### src/rtl/hazard_stall_controller.sv
// hazard_stall_controller: front-end sequencing for the five-stage pipeline.
// It decides each cycle whether PC and IF/ID advance, hold or flush, and
// whether a bubble enters ID/EX. It covers load-use and branch-operand
// hazards, taken-branch flushes, memory-busy freezes and halt parking.
// Optional feature macro: HAZARD_STALL_COUNTER_EN builds the saturating
// stall-cycle counter. Without it, StallCycles is tied to zero.
module hazard_stall_controller #(
  parameter int unsigned REG_BITS = 4
) (
  input  logic                clk,
  input  logic                rst,
  input  logic [REG_BITS-1:0] IDRs,
  input  logic [REG_BITS-1:0] IDRt,
  input  logic                IDUsesRs,
  input  logic                IDUsesRt,
  input  logic                IDIsBranchReg,
  input  logic                IDHlt,
  input  logic                BranchTaken,
  input  logic [REG_BITS-1:0] EXRd,
  input  logic                EXRegWrite,
  input  logic                EXMemRead,
  input  logic [REG_BITS-1:0] MEMRd,
  input  logic                MEMMemRead,
  input  logic                IMemBusy,
  input  logic                DMemBusy,
  output logic                PCWriteEnable,
  output logic                IFIDWriteEnable,
  output logic                IFIDNoop,
  output logic                IDEXNoop,
  output logic                Freeze,
  output logic                Halted,
  output logic [15:0]         StallCycles
);

  typedef enum logic [1:0] {StRun, StStall, StHalt} state_e;

  state_e      r_state;
  state_e      w_state_next;
  logic [1:0]  r_stall_left;
  logic [1:0]  w_stall_left_next;

  logic        w_busy;
  logic        w_ex_match;
  logic        w_mem_match;
  logic [1:0]  w_need;

  assign w_busy = IMemBusy | DMemBusy;

  // R0 never carries a dependency since it is hard-wired to zero.
  assign w_ex_match = (EXRd != '0) &&
                      ((IDUsesRs && (IDRs == EXRd)) || (IDUsesRt && (IDRt == EXRd)));
  assign w_mem_match = (MEMRd != '0) &&
                       ((IDUsesRs && (IDRs == MEMRd)) || (IDUsesRt && (IDRt == MEMRd)));

  // Required bubble count for the instruction currently in ID.
  always_comb begin
    w_need = 2'd0;
    if (IDIsBranchReg) begin
      if (w_ex_match && EXMemRead) begin
        w_need = 2'd2;
      end else if (w_ex_match && EXRegWrite) begin
        w_need = 2'd1;
      end else if (w_mem_match && MEMMemRead) begin
        w_need = 2'd1;
      end
    end else if (w_ex_match && EXMemRead) begin
      w_need = 2'd1;
    end
  end

  // Next-state and output decode, in priority order rst > busy > halt > stall > flush.
  always_comb begin
    w_state_next      = r_state;
    w_stall_left_next = r_stall_left;
    PCWriteEnable     = 1'b1;
    IFIDWriteEnable   = 1'b1;
    IFIDNoop          = 1'b0;
    IDEXNoop          = 1'b0;
    Freeze            = 1'b0;
    Halted            = 1'b0;
    if (rst) begin
      w_state_next      = StRun;
      w_stall_left_next = 2'd0;
    end else if (w_busy) begin
      // Everything holds; the stall countdown resumes once memory is ready.
      PCWriteEnable   = 1'b0;
      IFIDWriteEnable = 1'b0;
      Freeze          = 1'b1;
      Halted          = (r_state == StHalt);
    end else if (r_state == StHalt) begin
      PCWriteEnable = 1'b0;
      IFIDNoop      = 1'b1;
      Halted        = 1'b1;
    end else if ((r_state == StStall) && (r_stall_left != 2'd0)) begin
      PCWriteEnable     = 1'b0;
      IFIDWriteEnable   = 1'b0;
      IDEXNoop          = 1'b1;
      w_stall_left_next = r_stall_left - 2'd1;
    end else if (w_need != 2'd0) begin
      // The first bubble is issued this cycle, so only N-1 remain.
      PCWriteEnable     = 1'b0;
      IFIDWriteEnable   = 1'b0;
      IDEXNoop          = 1'b1;
      w_state_next      = StStall;
      w_stall_left_next = w_need - 2'd1;
    end else if (IDHlt) begin
      w_state_next      = StHalt;
      w_stall_left_next = 2'd0;
    end else begin
      // Countdown exhausted and operands ready: advance, flushing on a taken branch.
      IFIDNoop          = BranchTaken;
      w_state_next      = StRun;
      w_stall_left_next = 2'd0;
    end
  end

  // State register with synchronous reset.
  always_ff @(posedge clk) begin
    if (rst) begin
      r_state      <= StRun;
      r_stall_left <= 2'd0;
    end else begin
      r_state      <= w_state_next;
      r_stall_left <= w_stall_left_next;
    end
  end

`ifdef HAZARD_STALL_COUNTER_EN
  logic [15:0] r_stall_cycles;

  // Count bubble and freeze cycles, saturating at all-ones.
  always_ff @(posedge clk) begin
    if (rst) begin
      r_stall_cycles <= 16'd0;
    end else if ((IDEXNoop || Freeze) && (r_stall_cycles != 16'hFFFF)) begin
      r_stall_cycles <= r_stall_cycles + 16'd1;
    end
  end

  assign StallCycles = r_stall_cycles;
`else
  assign StallCycles = 16'd0;
`endif

endmodule

### config.mk
export PLATFORM = asap7
export DESIGN_NAME = hazard_stall_controller
export DESIGN_NICKNAME = d
export VERILOG_FILES = /design/src/rtl/hazard_stall_controller.sv
export SDC_FILE = /design/constraint.sdc
export NUM_CORES = 1
export LEC_CHECK = 0
export BUFFER_PORTS_ARGS = -buffer_cell BUFx2_ASAP7_75t_R
export CORE_MARGIN = 0.75
export CORE_UTILIZATION = 43
export CORNER = BC
export CTS_CLUSTER_DIAMETER = 40
export DETAILED_ROUTE_END_ITERATION = 8
export GPL_TIMING_DRIVEN = 0
export PLACE_DENSITY = 0.85
export SLEW_MARGIN = 20
export SYNTH_ARGS = -nofsm -noshare
export SYNTH_HDL_FRONTEND = slang
export SYNTH_SLANG_ARGS = --single-unit
export TNS_END_PERCENT = 10
### constraint.sdc
# times in ps, capacitances in fF
create_clock -name clk -period 170 [get_ports clk]
set_input_delay 0 -clock clk [delete_from_list [all_inputs] [get_ports clk]]
set_output_delay 0 -clock clk [all_outputs]
set_load 0.5 [all_outputs]
==> results of run 1 <==
==> state kept, by name, indices dropped and copies added (netlist names) <==
name          flops
r_stall_left      2
r_state           2
==> stage by stage <==
step	setup slack [ps]	setup TNS (ps)
after detailed placement	6.925	0
after global routing	-13.88	-33.96
final	-6.691	-9.288
after floorplan	26.17	0
after CTS	-8.804	-14.27
after global placement	8.916	0
==> area by class of cell <==
class	instances	area, um^2
Sequential cell	4	1.181
Tie cell	16	0.6998
Clock buffer	3	0.2187
Multi-Input combinational cell	55	6.663
Fill cell	134	7.203
Timing Repair Buffer	38	2.872
Tap cell	34	0.9914
Inverter	7	0.3208
Buffer	16	1.166
==> timing repair <==
item,in CTS,in global routing
hold buffers,1,0
gates resized for setup,5,0
hold endpoints to repair,1,0
setup buffers,2,2
cloned,0,0
pin swaps,5,0
setup endpoints to repair,3,4
==> per-layer routing <==
| layer | wire (um) | GRT usage (%) |
|---|---|---|
| M2 | 68 | 14.10 |
| M6 | 0 | 0 |
| M7 | 0 | 0 |
| M4 | 27 | 4.291 |
| M3 | 100 | 15.49 |
| M5 | 10 | 2.726 |
==> Yosys cell counts, drive strengths merged <==
master   n
AND2     3
AND3     4
AND4     2
AND5     3
AO21     5
AO22     2
AO31     1
AO32     1
AOI21    2
AOI211   1
BUF     16
DFFHQN   4
INV      7
NOR2     5
OA21     5
OR2      2
OR3      4
OR4      1
TIELO    1
XNOR2   14
==> worst max-delay path, cell delays in order (launching register included) <==
cell and delay (ps):
DFFHQNx2 47, INVx2 8, AND3x1 14, AOI211x1 16, OR2x2 23, AND5x2 29
BUFx3 12
==> power breakdown <==
group	leakage, nW	total [mW]	internal [mW]	switching (mW)
combinational	8.45	0.0806	0.0510	0.0296
sequential	0.699	0.0390	0.0376	0.00136
clock	0.130	0.0369	0.0232	0.0137
total	9.28	0.156	0.112	0.0446
==> logic make-up (layout without fill, tap and decap cells) <==
group | after synthesis | after routing | share of synthesized area, %
flops | 4 | 4 | 12.48
simple gates | 24 | 24 | 25.74
xor+xnor | 14 | 14 | 24.02
buf+inv | 23 | 64 | 15.76
compound gates | 17 | 17 | 21.53
other cells | 1 | 16 | 0.4680
==> worst max path at each step <==
stage | endpoint | cells past startpoint
final | IFIDNoop | 6
after global routing | IFIDNoop | 6
after CTS | IFIDNoop | 6
after detailed placement | IFIDNoop | 8
after global placement | IFIDNoop | 8
after floorplan | r_state[1] | 5
==> results.md, run 1 <==
* Drt drc at 0
* Vias in the first global route at approximately 900
* Cells after Synth at 83
* Setup slack after layout at -6.691 ps
* Startpoint Class: register
* Core area at 21.32 um^2
* Layout cell share with drive strength beyond 1 at between 60 and 70%
* Register area share after synthesis at between 10% and 20%
* CP Capture Type: output port
* Max frequency at 5.660 GHz
* Max Root-Sink Buffers at 2
* Largest net degree at the start of global routing at 7
* Cell taking the most area after synthesis: XNOR2x2
* PD cells at roughly 11000 mW/mm^2
* Status: finished, violations left
* Synth top area share at 24.02%
* Die X at approximately 6.2 um
* # diodes at 0
* Row cnt at 17
* Synth-to-Final Area Change at 51.01%
* Post-Route Utilization at 66.21%
* Initial Util at a little over two fifths
* Drt via density at 4.832
* CP Max Fanout at 5
* Finish-stage setup viols at 2
* Fin Hold WS at about 5.0 ps
* Grt total ovfl at 0
* Final Hold Vio Count at 0
* Gr usage total at approximately 7.5%
* Ports at 50
* Worst r2r dst: r_state[1]
* Gpl congestion at roughly 0.54
* Root Buffer: BUFx2
* Avg Inst Size Synth at between 0.1 and 0.15 um^2
* Later-pin clock latency in the skew report at approximately 25 ps
* Total Wirelength at 205 um
* # clock sinks at 4
* First-pass GRT wire length at 353 um
* Fin area at between 10 and 15 um^2
* Reg-to-Reg Start: r_state[0]
* #FFs+latches synth at 4
* Area of the mapped netlist at 9.346 um^2
* Worst-path clk slew at approximately 7 ps
* Area post-placement at 13.40 um^2
* Failing checks: setup timing
* Max-cap viol count at 0
* CTS tree: built
* Peak supply drop at roughly 4400 uV
* Hold Crit Class: in -> reg
* Critical path origin: r_state[0]
* Ys Warns at 1
* Antenna-violating nets left at 0
* RSZ-0062 raised after global routing: yes
* Leakage at 9.281 nW
* Finished Layout Cells at 173
* Routed len/inst at about 1.2 um
* R2r setup slk at approximately 16 ps
* Reg2Reg Depth at 6
* Final Skew at 0.8132 ps
* Detailed Route Iter0 Violations at 4
* Req. time, crit path at approximately 170 ps
* Num CTS Buffers at 3
* DR pass1 iterations at 3
* Commonest cells after routing, fill and taps aside: 50 x BUFx2, 16 x TIELOx1, 14 x XNOR2x2
* Period minus WS final at 176.7 ps
* Max H-tree Level at 1
* Synth area leaders: XNOR2x2 24%, BUFx2 12%, DFFHQNx1 12%
* Hold endpoint: r_state[1]
* Yosys cell types at 23
* Slew @ Worst Pin at 29.30 ps
* Final slew viol count at 0
* Max transition margin at 90.84%
* Die H at 6.162 um
* Tcrit/Tclk final at 103.9%
* Inst Count DP at 165
* HPWL Detailed at 183.2 um
* WP data arrival at between 150 and 200 ps
* Hold Crit Start: IDHlt
* Crit path kind: reg -> out
* Net count of the finished layout at between 150 and 200
* I/O Buffers at 33
* Die ar. at 37.97 um^2
* Commonest non-fill, non-tap cell in the layout: BUFx2
* Vias at about 840
* Hold Path Cell Cnt at 3
* Power, Total at approximately 0.16 mW
(Power assumes the default switching activity.)
==> run 2: changes to the inputs <==
--- a/config.mk
+++ b/config.mk
@@ -5,14 +5,15 @@
 export SDC_FILE = /design/constraint.sdc
 export NUM_CORES = 1
 export LEC_CHECK = 0
+export ABC_AREA = 1
 export BUFFER_PORTS_ARGS = -buffer_cell BUFx2_ASAP7_75t_R
 export CORE_MARGIN = 0.75
-export CORE_UTILIZATION = 43
+export CORE_UTILIZATION = 45
 export CORNER = BC
 export CTS_CLUSTER_DIAMETER = 40
 export DETAILED_ROUTE_END_ITERATION = 8
 export GPL_TIMING_DRIVEN = 0
-export PLACE_DENSITY = 0.85
+export PLACE_DENSITY = 0.86
 export SLEW_MARGIN = 20
 export SYNTH_ARGS = -nofsm -noshare
 export SYNTH_HDL_FRONTEND = slang
==> results.md, run 2 <==
* Max-cap viol count at 0 (unchanged)
* Vias at 889 (+6.3%)
* Initial Util at 47.52% (+3.7 points)
* Row cnt at 17 (unchanged)
* FFs w/ async S/R, synth at 0% (unchanged)
* Worst-path clk slew at 8 ps (about the same)
* Gr usage total at 6.687% (-0.82 points)
* Layout cell share with drive strength beyond 1 at 53.25% (-10 points)
* CP peak stage delay at 41 ps (-6 ps)
* Core area at 22.06 um^2 (+3.5%)
* Ys Warns at 1 (unchanged)
* Area of the mapped netlist at 10.48 um^2 (+12%)
* Ports at 50 (unchanged)
* Largest regs: r_stall_left: 2 flops, r_state: 2 flops
* Req. time, crit path at 170 ps (about the same)
* Cells after Synth at 96 (+16%)
* Later-pin clock latency in the skew report at 26 ps (about the same)
* Die ar. at 40.02 um^2 (+5.4%)
* Final Skew at 1.494 ps (+0.6806 ps)
* Finish-stage setup viols at 0 (-2)
* Cell chain of the critical path: INVx2 -> NOR2x1 -> INVx1 -> AND2x2 -> AND2x2 -> AO21x2 -> BUFx2
* CTS tree: built
* Detailed Route Iter0 Violations at 10 (+6)
* Antenna-violating nets left at 0 (unchanged)
* CP Capture Type: output port
* Final slew viol count at 0 (unchanged)
* Total Wirelength at 203 um (-0.98%)
* Grt total ovfl at 0 (unchanged)
* #FFs+latches synth at 4 (unchanged)
* Root Buffer: BUFx2
* TNS Setup at 0 ps (+9.288 ps)
* Max H-tree Level at 1 (unchanged)
* CP Max Fanout at 3 (-2)
* # clock sinks at 4 (unchanged)
* Slew @ Worst Pin at 27.02 ps (-2.281 ps)
* Slowest cell on the critical path: DFFHQNx1
* M3 routed WL at 100 um (unchanged)
* Num CTS Buffers at 3 (unchanged)
* Die H at 6.326 um (+2.7%)
* Routed len/inst at 1.080 um (-8.9%)
* Finished Layout Cells at 188 (+8.7%)
* Synth-to-Final Area Change at 46.31%
* Crit path kind: reg -> out
* Cell taking the most area after synthesis: XNOR2x2
* First-pass GRT wire length at 350 um (-0.85%)
* Final Hold Vio Count at 0 (unchanged)
* Period minus WS final at 165.0 ps (-11.67 ps)
* I/O Buffers at 33 (unchanged)
* Die X at 6.326 um (+2.7%)
* M2 wire length at 66 um (-2.9%)
* Synth top area share at 15.30% (-8.7 points)
* Inst Count DP at 178 (+7.9%)
* Primary FF master, synth: DFFHQNx1
* DR pass1 iterations at 2 (-1)
* Max transition margin at 91.56% (+0.71 points)
* Gpl congestion at 0.4826 (-10%)
* Startpoint Class: register
* Fin area at 15.34 um^2 (+8.7%)
* WP data arrival at 165 ps (-12 ps)
* Area post-placement at 14.54 um^2 (+8.5%)
* Register area share after synthesis at 11.13% (-1.4 points)
* HPWL Detailed at 188.2 um (+2.7%)
* Avg Inst Size Synth at 0.1092 um^2 (-3.0%)
* Drt via density at 4.729 (-2.1%)
* Commonest non-fill, non-tap cell in the layout: BUFx2
* Most frequent CP cell: AND2x2
* PD cells at 11260 mW/mm^2 (+1.6%)
* Largest net degree at the start of global routing at 6 (-1)
* Max frequency at 6.060 GHz (+7.1%)
* Leakage at 9.892 nW (+6.6%)
* Max Root-Sink Buffers at 2 (unchanged)
* Drt drc at 0 (unchanged)
* M4 wire length at 21 um (-22%)
* Vias in the first global route at 914 (+3.9%)
* Commonest cells after routing, fill and taps aside: 55 x BUFx2, 16 x TIELOx1, 10 x INVx1, 10 x XNOR2x2, 8 x NOR2x1
* Hold Crit Class: in -> reg
* Tcrit/Tclk final at 97.07% (-6.9 points)
* Net count of the finished layout at 184 (+8.9%)
* Most frequent cell after synthesis: BUFx2
* Status: finished, final reports clean
* Yosys cell types at 21 (-8.7%)
* Synth area leaders: XNOR2x2 15%, BUFx2 11%, DFFHQNx1 11%
* Peak supply drop at 3583 uV (-19%)
* Commonest cells in the netlist: 16 x BUFx2, 11 x INVx1, 10 x XNOR2x2
* # diodes at 0 (unchanged)
[run 2: cell count changes after synthesis, moves of 4 or more]
cell,change
NAND2x1,+7
OR3x1,-4
XNOR2x2,-4
OA21x2,-5
OAI21x1,+5
INVx1,+4
[run 2: critical path: cells and delay by family, from the launching register on]
family	cells	cell delay, ps
and+or+nand+nor	3	45
DFF	1	41
buffers and inverters	3	32
AOI/OAI and AO/OA	1	20
[run 2: where the power goes]
part	leakage (nW)	internal (mW)	switching, mW
Clock	0.130	0.0232	0.0151
Combinational	9.11	0.0533	0.0424
Sequential	0.656	0.0376	0.00102
Total	9.89	0.114	0.0586
[run 2: through the flow]
step                      total power, mW  utilization, %  worst slack (ps)  hold WS (ps)
after floorplan                    0.1021               -             8.502        -5.266
after global placement             0.1289           65.90             3.220         13.15
after detailed placement           0.1299           65.90             1.390         13.28
after CTS                          0.1706           68.74             3.107         5.511
after global routing               0.1798           69.53           -0.3458         6.227
final                              0.1727           69.53             4.981         4.921
[run 2: path summary, 6_finish.rpt]
path                         from         endpoint  slack (ps)  cells after the start
hold reg to reg   r_stall_left[0]  r_stall_left[0]          47                      2
setup reg to reg       r_state[0]  r_stall_left[0]          23                      8
hold / removal      IDIsBranchReg  r_stall_left[0]           5                      4
setup / recovery       r_state[0]    PCWriteEnable           5                      7
[run 2: routing by layer]
layer	part of all wire [%]	track usage (%)
M3	49	13.82
M2	33	11.81
M4	10	3.326
M5	7.4	3.767
M7	0	0
M6	0	0
[run 2: cells by family (layout without fill, tap and decap cells)]
group                  count (synthesis)  after routing  synth area share (%)
AO/OA/AOI/OAI                         17             17                 17.11
XOR/XNOR                              15             15                 23.37
AND/OR/NAND/NOR                       32             32                 32.27
other                                  1             16                0.4172
flip-flops                             4              4                 11.13
buffers and inverters                 27             70                 15.72
[run 2: area by class of cell]
| cell class | count | area (um^2) |
|---|---|---|
| buffer | 16 | 1.166 |
| clock buffer | 3 | 0.2187 |
| fill | 118 | 6.721 |
| inverter | 11 | 0.4957 |
| multi-input combinational | 64 | 7.625 |
| sequential | 4 | 1.166 |
| tap | 34 | 0.9914 |
| tie | 16 | 0.6998 |
| timing repair buffer | 40 | 2.974 |
[run 2: what timing repair did]
item / in CTS / in global routing
endpoints found under the setup margin: 1 / 1
hold endpoints to repair: 3 / 0
resized for setup: 1 / 0
hold buffers: 3 / 0
setup buffers: 2 / 2
pin swaps: 0 / 1
==> run 3: changes to the inputs <==
--- a/config.mk
+++ b/config.mk
@@ -13,6 +13,7 @@
 export CTS_CLUSTER_DIAMETER = 40
 export DETAILED_ROUTE_END_ITERATION = 8
 export GPL_TIMING_DRIVEN = 0
+export MAX_ROUTING_LAYER = M5
 export PLACE_DENSITY = 0.86
 export SLEW_MARGIN = 20
 export SYNTH_ARGS = -nofsm -noshare
==> results.md, run 3 (synthesized netlist as in run 2, its figures left out) <==
* Status: finished, final reports clean
* Area occupied by multi-input gates at 7.625 um^2 (unchanged)
* Sequential cell area at 1.166 um^2 (unchanged)
* Synth-to-Final Area Change at 46.31% (unchanged)
* Die H at 6.326 um (unchanged)
* Commonest non-fill, non-tap cell in the layout: BUFx2
* Internal at 0.1141 mW (unchanged)
* R2r setup slk at 23 ps (about the same)
* CP Capture Type: output port
* Drt via density at 4.718 (-0.22%)
* Max Root-Sink Buffers at 2 (unchanged)
* Gate power share at 55.4% (about the same)
* Drt drc at 0 (unchanged)
* Hold Path Cell Cnt at 4 (unchanged)
* Antenna-violating nets left at 0 (unchanged)
* Ports at 50 (unchanged)
* HPWL Detailed at 188.2 um (unchanged)
* Hold Crit Class: in -> reg
* DR pass1 iterations at 2 (unchanged)
* Hold endpoint: r_stall_left[0]
* Slowest cell on the critical path: DFFHQNx1
* Period minus WS final at 165.0 ps (-0.05961 ps)
* Hold Crit Start: IDIsBranchReg
* Total Wirelength at 203 um (unchanged)
* Commonest cells after routing, fill and taps aside: 55 x BUFx2, 16 x TIELOx1, 10 x INVx1, 10 x XNOR2x2, 8 x NOR2x1
* Later-pin clock latency in the skew report at 26 ps (about the same)
* Max frequency at 6.062 GHz (about the same)
* Fin Hold WS at 4.912 ps (-0.008400 ps)
* Largest regs: r_stall_left: 2 flops, r_state: 2 flops
* PD cells at 11260 mW/mm^2 (about the same)
* Largest net degree at the start of global routing at 6 (unchanged)
* Final Skew at 1.494 ps (unchanged)
* # diodes at 0 (unchanged)
* Clk pwr share at 22.2% (about the same)
* Vias in the first global route at 911 (-0.33%)
* Detailed Route Iter0 Violations at 10 (unchanged)
* Num CTS Buffers at 3 (unchanged)
* Max transition margin at 91.56% (unchanged)
* Startpoint Class: register
* Sw power at 0.05859 mW (about the same)
* Finish-stage setup viols at 0 (unchanged)
* Root Buffer: BUFx2
* # clock sinks at 4 (unchanged)
* Reg-to-Reg Start: r_state[0]
* Most frequent CP cell: AND2x2
* WP data arrival at 165 ps (about the same)
* CTS tree: built
* Reg power frac at 22.3% (about the same)
* Gpl congestion at 0.5322 (+10%)
* Gr usage total at 8.715% (+2.0 points)
* Net count of the finished layout at 184 (unchanged)
* CP bufs+invs at 3 (unchanged)
* Final slew viol count at 0 (unchanged)
* Core area at 22.06 um^2 (unchanged)
* Slew @ Worst Pin at 27.02 ps (unchanged)
* Max-cap viol count at 0 (unchanged)
* Peak supply drop at 3584 uV (about the same)
* Worst r2r dst: r_stall_left[0]
* Switching part of the total power at 33.93% (about the same)
* Crit path kind: reg -> out
* Initial Util at 47.52% (unchanged)
* CP peak stage delay at 41 ps (about the same)
* Cell chain of the critical path: INVx2 -> NOR2x1 -> INVx1 -> AND2x2 -> AND2x2 -> AO21x2 -> BUFx2
* Fill cells at 118 (unchanged)
* Power, Total at 0.1727 mW (about the same)
* Crit-path leading delay family: simple AND/OR/NAND/NOR gates
* Vias at 887 (-0.22%)
* CP Max Fanout at 3 (unchanged)
* Routed len/inst at 1.080 um (unchanged)
* Leakage at 9.892 nW (unchanged)
* Die ar. at 40.02 um^2 (unchanged)
* Reg2Reg Depth at 8 (unchanged)
* Layout cell share with drive strength beyond 1 at 53.25% (unchanged)
* Tcrit/Tclk final at 97.04% (about the same)
* Max H-tree Level at 1 (unchanged)
* I/O Buffers at 33 (unchanged)
* Final Hold Vio Count at 0 (unchanged)
* First-pass GRT wire length at 351 um (+0.29%)
* Req. time, crit path at 170 ps (about the same)
* Worst-path clk slew at 8 ps (about the same)
* Die X at 6.326 um (unchanged)
* Grt total ovfl at 0 (unchanged)
* Row cnt at 17 (unchanged)
==> run 3: metrics by stage <==
step / TNS, ps / setup slack, ps / std cells / area, um^2 / utilization (%)
after CTS: 0 / 3.056 / 186 / 15.16 / 68.74
after global placement: 0 / 3.185 / 178 / 14.54 / 65.90
after global routing: -0.3494 / -0.3494 / 188 / 15.34 / 69.53
after floorplan: 0 / 8.502 / 111 / 11.14 / -
after detailed placement: 0 / 1.354 / 178 / 14.54 / 65.90
final: 0 / 5.040 / 188 / 15.34 / 69.53
==> run 3: how the worst max path moves through the flow <==
stage,start,end,slack [ps],cells past startpoint
finish,r_state[0],PCWriteEnable,5,7
global route,r_state[0],PCWriteEnable,-0.3,7
CTS,r_state[0],PCWriteEnable,3,7
detailed placement,r_state[0],r_stall_left[0],1,8
global placement,r_state[0],r_stall_left[0],3,8
floorplan,r_state[0],r_stall_left[0],9,8
==> run 3: metal layers <==
layer	GRT usage (%)	up-vias	wire length, um
M3	13.66	65	98
M5	3.983	0	16
M7	-	-	0
M2	12.27	413	68
M4	2.807	25	19
M1	-	384	-
M6	-	0	0
==> run 3: final cells by class <==
| cell class | instances | area share (%) |
|---|---|---|
| clock buffer | 3 | 1.426 |
| sequential | 4 | 7.605 |
| multi-input combinational | 64 | 49.71 |
| inverter | 11 | 3.232 |
| buffer | 16 | 7.605 |
| timing repair buffer | 40 | 19.39 |
| tap | 34 | 6.464 |
| tie | 16 | 4.563 |
==> run 3: repair_timing <==
| action | in CTS | in global routing |
|---|---|---|
| hold endpoints to repair | 3 | 0 |
| gates resized for setup | 1 | 0 |
| setup buffers | 2 | 2 |
| hold buffers | 3 | 0 |
| endpoints found under the setup margin | 1 | 1 |
| pin swaps | 0 | 1 |
==> run 3: worst min-delay path, cell delays in order <==
cell	delay (ps)
BUFx2	12
NAND2x1	9
AO21x1	14
AOI21x1	6
==> run 3: power groups by stage <==
stage               Combinational [mW]  Sequential (mW)  Clock (mW)
global placement                0.0896           0.0394           0
global route                     0.101           0.0386      0.0405
floorplan                       0.0628           0.0393           0
CTS                             0.0940           0.0386      0.0380
detailed placement              0.0905           0.0394           0
finish                          0.0958           0.0386      0.0384
